File: config.mk
export PLATFORM = ihp-sg13g2
export DESIGN_NAME = mul_exec_unit
export DESIGN_NICKNAME = d
export VERILOG_FILES = /design/src/rtl/mul_exec_unit.sv
export SDC_FILE = /design/constraint.sdc
export NUM_CORES = 2
export LEC_CHECK = 0
export BUFFER_PORTS_ARGS = -buffer_cell sg13g2_buf_2
export CAP_MARGIN = 20
export CELL_PAD_IN_SITES_DETAIL_PLACEMENT = 2
export CELL_PAD_IN_SITES_GLOBAL_PLACEMENT = 2
export CORE_MARGIN = 25
export CORE_UTILIZATION = 25
export CTS_CLUSTER_DIAMETER = 150
export CTS_CLUSTER_SIZE = 7
export DETAILED_ROUTE_END_ITERATION = 7
export HOLD_SLACK_MARGIN = 0.12
export PLACE_DENSITY = 0.66
export SETUP_SLACK_MARGIN = 0.3
export SKIP_LAST_GASP = 1
export SLEW_MARGIN = 10
export SYNTH_ARGS = -nofsm -noshare
export SYNTH_HDL_FRONTEND = slang
export SYNTH_SLANG_ARGS = --single-unit
export TNS_END_PERCENT = 100
File: constraint.sdc
create_clock -name clk -period 15.2 [get_ports clk]
set_clock_uncertainty 0.2 [all_clocks]
set_input_delay 1.52 -clock clk [delete_from_list [all_inputs] [get_ports clk]]
set_output_delay 1.52 -clock clk [all_outputs]
set_load 0.005 [all_outputs]
File: src/rtl/mul_exec_unit.sv
`default_nettype none
// ============================================================================
// Module      : mul_exec_unit
// Description : Multi-cycle integer multiply execution unit (MUL, MULH,
//               MULHSU, MULHU). Accepts one instruction from the multiply
//               issue queue, computes the 2*XLEN product over LATENCY cycles,
//               then holds tag+result on the CDB until the arbiter grants it.
//               Optional feature macro: MUL_ZERO_SKIP_EN (a zero operand
//               completes one cycle after accept with result 0).
// Revision    : 1.0 - initial release
// ============================================================================
module mul_exec_unit #(
    parameter int XLEN    = 32,
    parameter int TAG_W   = 6,
    parameter int LATENCY = 4
) (
    input  logic             clk,
    input  logic             rst_n,
    input  logic             issue_valid,
    input  logic [XLEN-1:0]  iss_rs1_data,
    input  logic [XLEN-1:0]  iss_rs2_data,
    input  logic [TAG_W-1:0] iss_rd_tag,
    input  logic [1:0]       iss_funct,
    output logic             ex_done,
    output logic             cdb_req,
    input  logic             cdb_grant,
    output logic [TAG_W-1:0] cdb_tag,
    output logic [XLEN-1:0]  cdb_data,
    output logic             cdb_data_valid
);

    localparam logic [1:0] c_MUL    = 2'b00;
    localparam logic [1:0] c_MULH   = 2'b01;
    localparam logic [1:0] c_MULHSU = 2'b10;
    localparam logic [3:0] c_CNT_INIT = 4'(LATENCY - 1);

    typedef enum logic [1:0] {
        S_IDLE = 2'd0,
        S_BUSY = 2'd1,
        S_DONE = 2'd2
    } state_t;

    state_t           state_q;
    logic [3:0]       cnt_q;
    logic [XLEN-1:0]  op_a_q;
    logic [XLEN-1:0]  op_b_q;
    logic [1:0]       funct_q;
    logic [TAG_W-1:0] op_tag_q;   // tag of the in-flight operation
    logic [TAG_W-1:0] res_tag_q;  // tag currently presented on the CDB
    logic [XLEN-1:0]  res_q;

    logic             w_accept;
    logic             w_zero_skip;
    logic [XLEN-1:0]  w_res_now;     // product of the operands being accepted
    logic [XLEN-1:0]  w_res_latched; // product of the latched in-flight operands

    // Extend both operands to 2*XLEN according to their signedness; the
    // truncated 2*XLEN product is then exact for every funct encoding.
    function automatic logic [XLEN-1:0] mul_result(
        input logic [1:0]      funct,
        input logic [XLEN-1:0] a,
        input logic [XLEN-1:0] b
    );
        logic [2*XLEN-1:0] ext_a;
        logic [2*XLEN-1:0] ext_b;
        logic [2*XLEN-1:0] prod;
        ext_a = {{XLEN{((funct == c_MULH) || (funct == c_MULHSU)) & a[XLEN-1]}}, a};
        ext_b = {{XLEN{(funct == c_MULH) & b[XLEN-1]}}, b};
        prod  = ext_a * ext_b;
        return (funct == c_MUL) ? prod[XLEN-1:0] : prod[2*XLEN-1:XLEN];
    endfunction

    assign w_res_now     = mul_result(iss_funct, iss_rs1_data, iss_rs2_data);
    assign w_res_latched = mul_result(funct_q, op_a_q, op_b_q);

    // Accept strobe: free in IDLE, or in DONE when the pending result leaves this cycle
    assign ex_done  = (state_q == S_IDLE) || ((state_q == S_DONE) && cdb_grant);
    assign w_accept = issue_valid && ex_done;

`ifdef MUL_ZERO_SKIP_EN
    // A zero operand makes every funct result zero, so no need to iterate
    assign w_zero_skip = (iss_rs1_data == '0) || (iss_rs2_data == '0);
`else
    assign w_zero_skip = 1'b0;
`endif

    assign cdb_req        = (state_q == S_DONE);
    assign cdb_data_valid = cdb_req && cdb_grant;
    assign cdb_tag        = res_tag_q;
    assign cdb_data       = res_q;

    // Control FSM plus operand/result capture
    always_ff @(posedge clk or negedge rst_n) begin
        if (!rst_n) begin
            state_q   <= S_IDLE;
            cnt_q     <= '0;
            op_a_q    <= '0;
            op_b_q    <= '0;
            funct_q   <= '0;
            op_tag_q  <= '0;
            res_tag_q <= '0;
            res_q     <= '0;
        end else if (w_accept) begin
            // Accepting in DONE: the old result is on the CDB this cycle,
            // so the result registers are free to take the new operation.
            op_a_q   <= iss_rs1_data;
            op_b_q   <= iss_rs2_data;
            funct_q  <= iss_funct;
            op_tag_q <= iss_rd_tag;
            cnt_q    <= c_CNT_INIT;
            if (w_zero_skip) begin
                state_q   <= S_DONE;
                res_q     <= '0;
                res_tag_q <= iss_rd_tag;
            end else if (LATENCY == 1) begin
                state_q   <= S_DONE;
                res_q     <= w_res_now;
                res_tag_q <= iss_rd_tag;
            end else begin
                state_q   <= S_BUSY;
            end
        end else begin
            case (state_q)
                S_BUSY: begin
                    if (cnt_q <= 4'd1) begin
                        state_q   <= S_DONE;
                        cnt_q     <= '0;
                        res_q     <= w_res_latched;
                        res_tag_q <= op_tag_q;
                    end else begin
                        cnt_q <= cnt_q - 4'd1;
                    end
                end
                S_DONE: begin
                    if (cdb_grant) begin
                        state_q <= S_IDLE;
                    end
                end
                S_IDLE:  state_q <= S_IDLE;
                default: state_q <= S_IDLE;
            endcase
        end
    end

endmodule
`default_nettype wire

==> impl_results.md <==
- Slew Viols, Final: 0
- Status: complete, but fails checks
- Fin nets: 9,953
- H-tree level count: 5
- Boundary Pins: 117
- CTS tree: done
- Initial antenna violation count: 5
- Maximum clock frequency: 126.8 MHz
- Data required, critical path: 15.23 ns
- Part of the cycle the worst path needs: 0.5186
- FF-to-FF setup slack: 7.32 ns
- Pins over their fanout limit: 1
- Setup TNS: 0 ns
- Syn Nets: 10,420
- Most frequent cell after synthesis: nand2_1
- GRT Resource Usage Total: 0.08186
- Die ar.: 0.5234 mm²
- Top post-synthesis cells by count: nand2_1 (1,717), xnor2_1 (1,702), o21ai_1 (1,050)
- Clock latency on the worst-skew pair: 0.36 ns
- Syn_area_per_cell: 10.97 µm²
- Most frequent CP cell: o21ai_1
- Pre-antenna DRT Iters: 5
- Startpoint types: register
- Slew margin rel.: 0.7249
- Routed wire length: 343,800 µm
- # port buffers: 116
- # DRC: 0
- Final-layout fill cell count: 34,260
- Post-synth top flop: dfrbpq_1
- Flops & latches, synth: 116
- Synth unique cells: 35
- Pin count of the biggest net entering global routing: 17
- Area contributors post-synth: xnor2_1 (22%), nand2_1 (11%), o21ai_1 (8.4%)
- Antenna viol nets, final: 0
- Vias per inst: 6.579
- Layout Area Growth over Synthesis: -5.717%
- Min Tclk post-route: 7.883 ns
- WS Path Type: reg2reg
- Rows: 177
- CP Max Fanout: 8
- Slowest CP cell: a221oi_1
- Post-DP HPWL: 303,700 µm
- Syn Std Cell Area: 0.1134 mm²
- Failing checks: max-fanout violations
- Die Width: 723.5 µm
- Synth Warn #: 1
- Wire per inst: 34.77 µm
- Max incr delay on CP: 0.37 ns
- Area leader, netlist: xnor2_1
- First-pass GRT wire length: 508,500 µm
- Drt first-iter violations: 3,645
- Final hold vios: 0
- HP Class: reg2reg
- DR WL Metal3: 152,700 µm
- Routed wl Metal4: 7661 µm
- Top cell type's share of synthesized area: 0.2179
- Post_cts resized: 0
- CTS clock-pin slew for the worst setup and hold paths: 0.02 ns
- CTS Buf Count: 49
- Die H: 723.5 µm
- # Taps: 0
- Critical path endpoint category: register
- WP data arrival: 7.91 ns
- Antenna diodes: 0
- Via count: 65,050
- Sequential cell area fraction in the yosys report: 0.05012
- Vias in the first global route: 67,460
- GP Congestion: 0.4794
- Cells after Synth: 10,340
- Effective utilization at floorplan: 0.2519
- Max_cap viols: 0
- Clk sinks: 116
- Core area: 0.4503 mm²
- Pin slew with the least headroom to its limit: 0.6897 ns
- Final Setup Violations: 0
- RSZ-0062 raised after global routing: false
- GRT overflow: 0
- Metal2 wire length: 183,300 µm
- Maximum buffer depth of the clock tree: 3
- Share of layout cells above drive strength 1: 0.01962
- Root buffer cell: buf_16
cell usage in the layout (no fill, tap or decap), types with 82 or more instances in the layout:
cell and instances:
nand3_1 166, a21o_1 256, a221oi_1 109, o21ai_1 1050, mux2_1 116, nand4_1 279
a21oi_1 576, xnor2_1 1702, xor2_1 527, or2_1 223, inv_1 243, nand2_1 1717
nor3_1 140, or3_1 82, buf_1 686, nor2b_1 108, nor2_1 620, buf_2 116
dfrbpq_1 116, a22oi_1 277, and2_1 286, nand2b_1 169
area by class of cell:
type,count,area [µm²],area share
Clock buffer,49,2223,0.02079
Clock inverter,12,65.32,0.0006109
Inverter,231,1257,0.01176
Multi-Input combinational cell,8647,91160,0.8527
Sequential cell,116,5683,0.05315
Timing Repair Buffer,832,6521,0.06099
worst max-delay path, delay by kind of cell (launching register included):
family	cells	cell delay (ns)
muxes	1	0.24
xor gates and xnor gates	6	1.09
DFF	1	0.26
and+or+nand+nor	3	0.29
AOI/OAI and AO/OA	24	4.38
buffers and inverters	5	1.29
timing repair:
| item | in CTS | in global routing |
|---|---|---|
| hold buffers | 30 | 0 |
| setup buffers | 0 | 0 |
| endpoints found under the hold margin | 28 | 0 |
| setup endpoints to repair | 0 | 0 |
cells by family (layout without fill, tap and decap cells):
group	Yosys count	in the layout	synth area share
AO/OA/AOI/OAI	2282	2282	0.2010
multiplexers	116	116	0.01856
flip-flops	116	116	0.05012
XOR/XNOR	2229	2229	0.2853
AND/OR/NAND/NOR	4020	4020	0.2990
buffers and inverters	1577	1124	0.1460
through the flow:
step           cells  worst slack [ns]  area (µm²)    util  hold WS (ns)
6_report        9887             7.317      106900  0.2375        0.1142
5_1_grt         9887             6.476      106900  0.2375        0.1280
4_1_cts         9887             7.304      106900  0.2375        0.1208
3_5_place_dp    9796             7.281      104100  0.2313       0.07925
3_3_place_gp    9796             7.383      104100  0.2313       0.07649
2_1_floorplan  10340             10.02      113400       -       0.06993
final timing paths:
check                            from            to  cells past startpoint
min                        cdb_tag[4]    cdb_tag[4]                      1
max reg2reg                 op_a_q[3]  cdb_data[31]                     39
max in group asynchronous       rst_n    op_b_q[16]                      5
min in group asynchronous       rst_n    op_a_q[30]                      1
min reg2reg                cdb_tag[4]    cdb_tag[4]                      1
max                         op_a_q[3]  cdb_data[31]                     39
state kept, by name, summed over array words and instances, names as in the netlist:
register	flops
cdb_data	32
cnt_q	4
op_b_q	32
state_q	2
funct_q	2
op_tag_q	6
cdb_tag	6
op_a_q	32
routing by layer:
| metal | vias to the layer above | GRT usage | share of wire |
|---|---|---|---|
| Metal3 | 1165 | 0.1330 | 0.44 |
| Metal4 | 16 | 0.001491 | 0.022 |
| Metal2 | 30870 | 0.1988 | 0.53 |
| Metal5 | - | 0 | 0.00041 |
| Metal1 | 33000 | - | - |
Power is left out: the tool's default activity adds up to more than one toggle a clock period on the data nets, which glitch-free logic cannot reach.
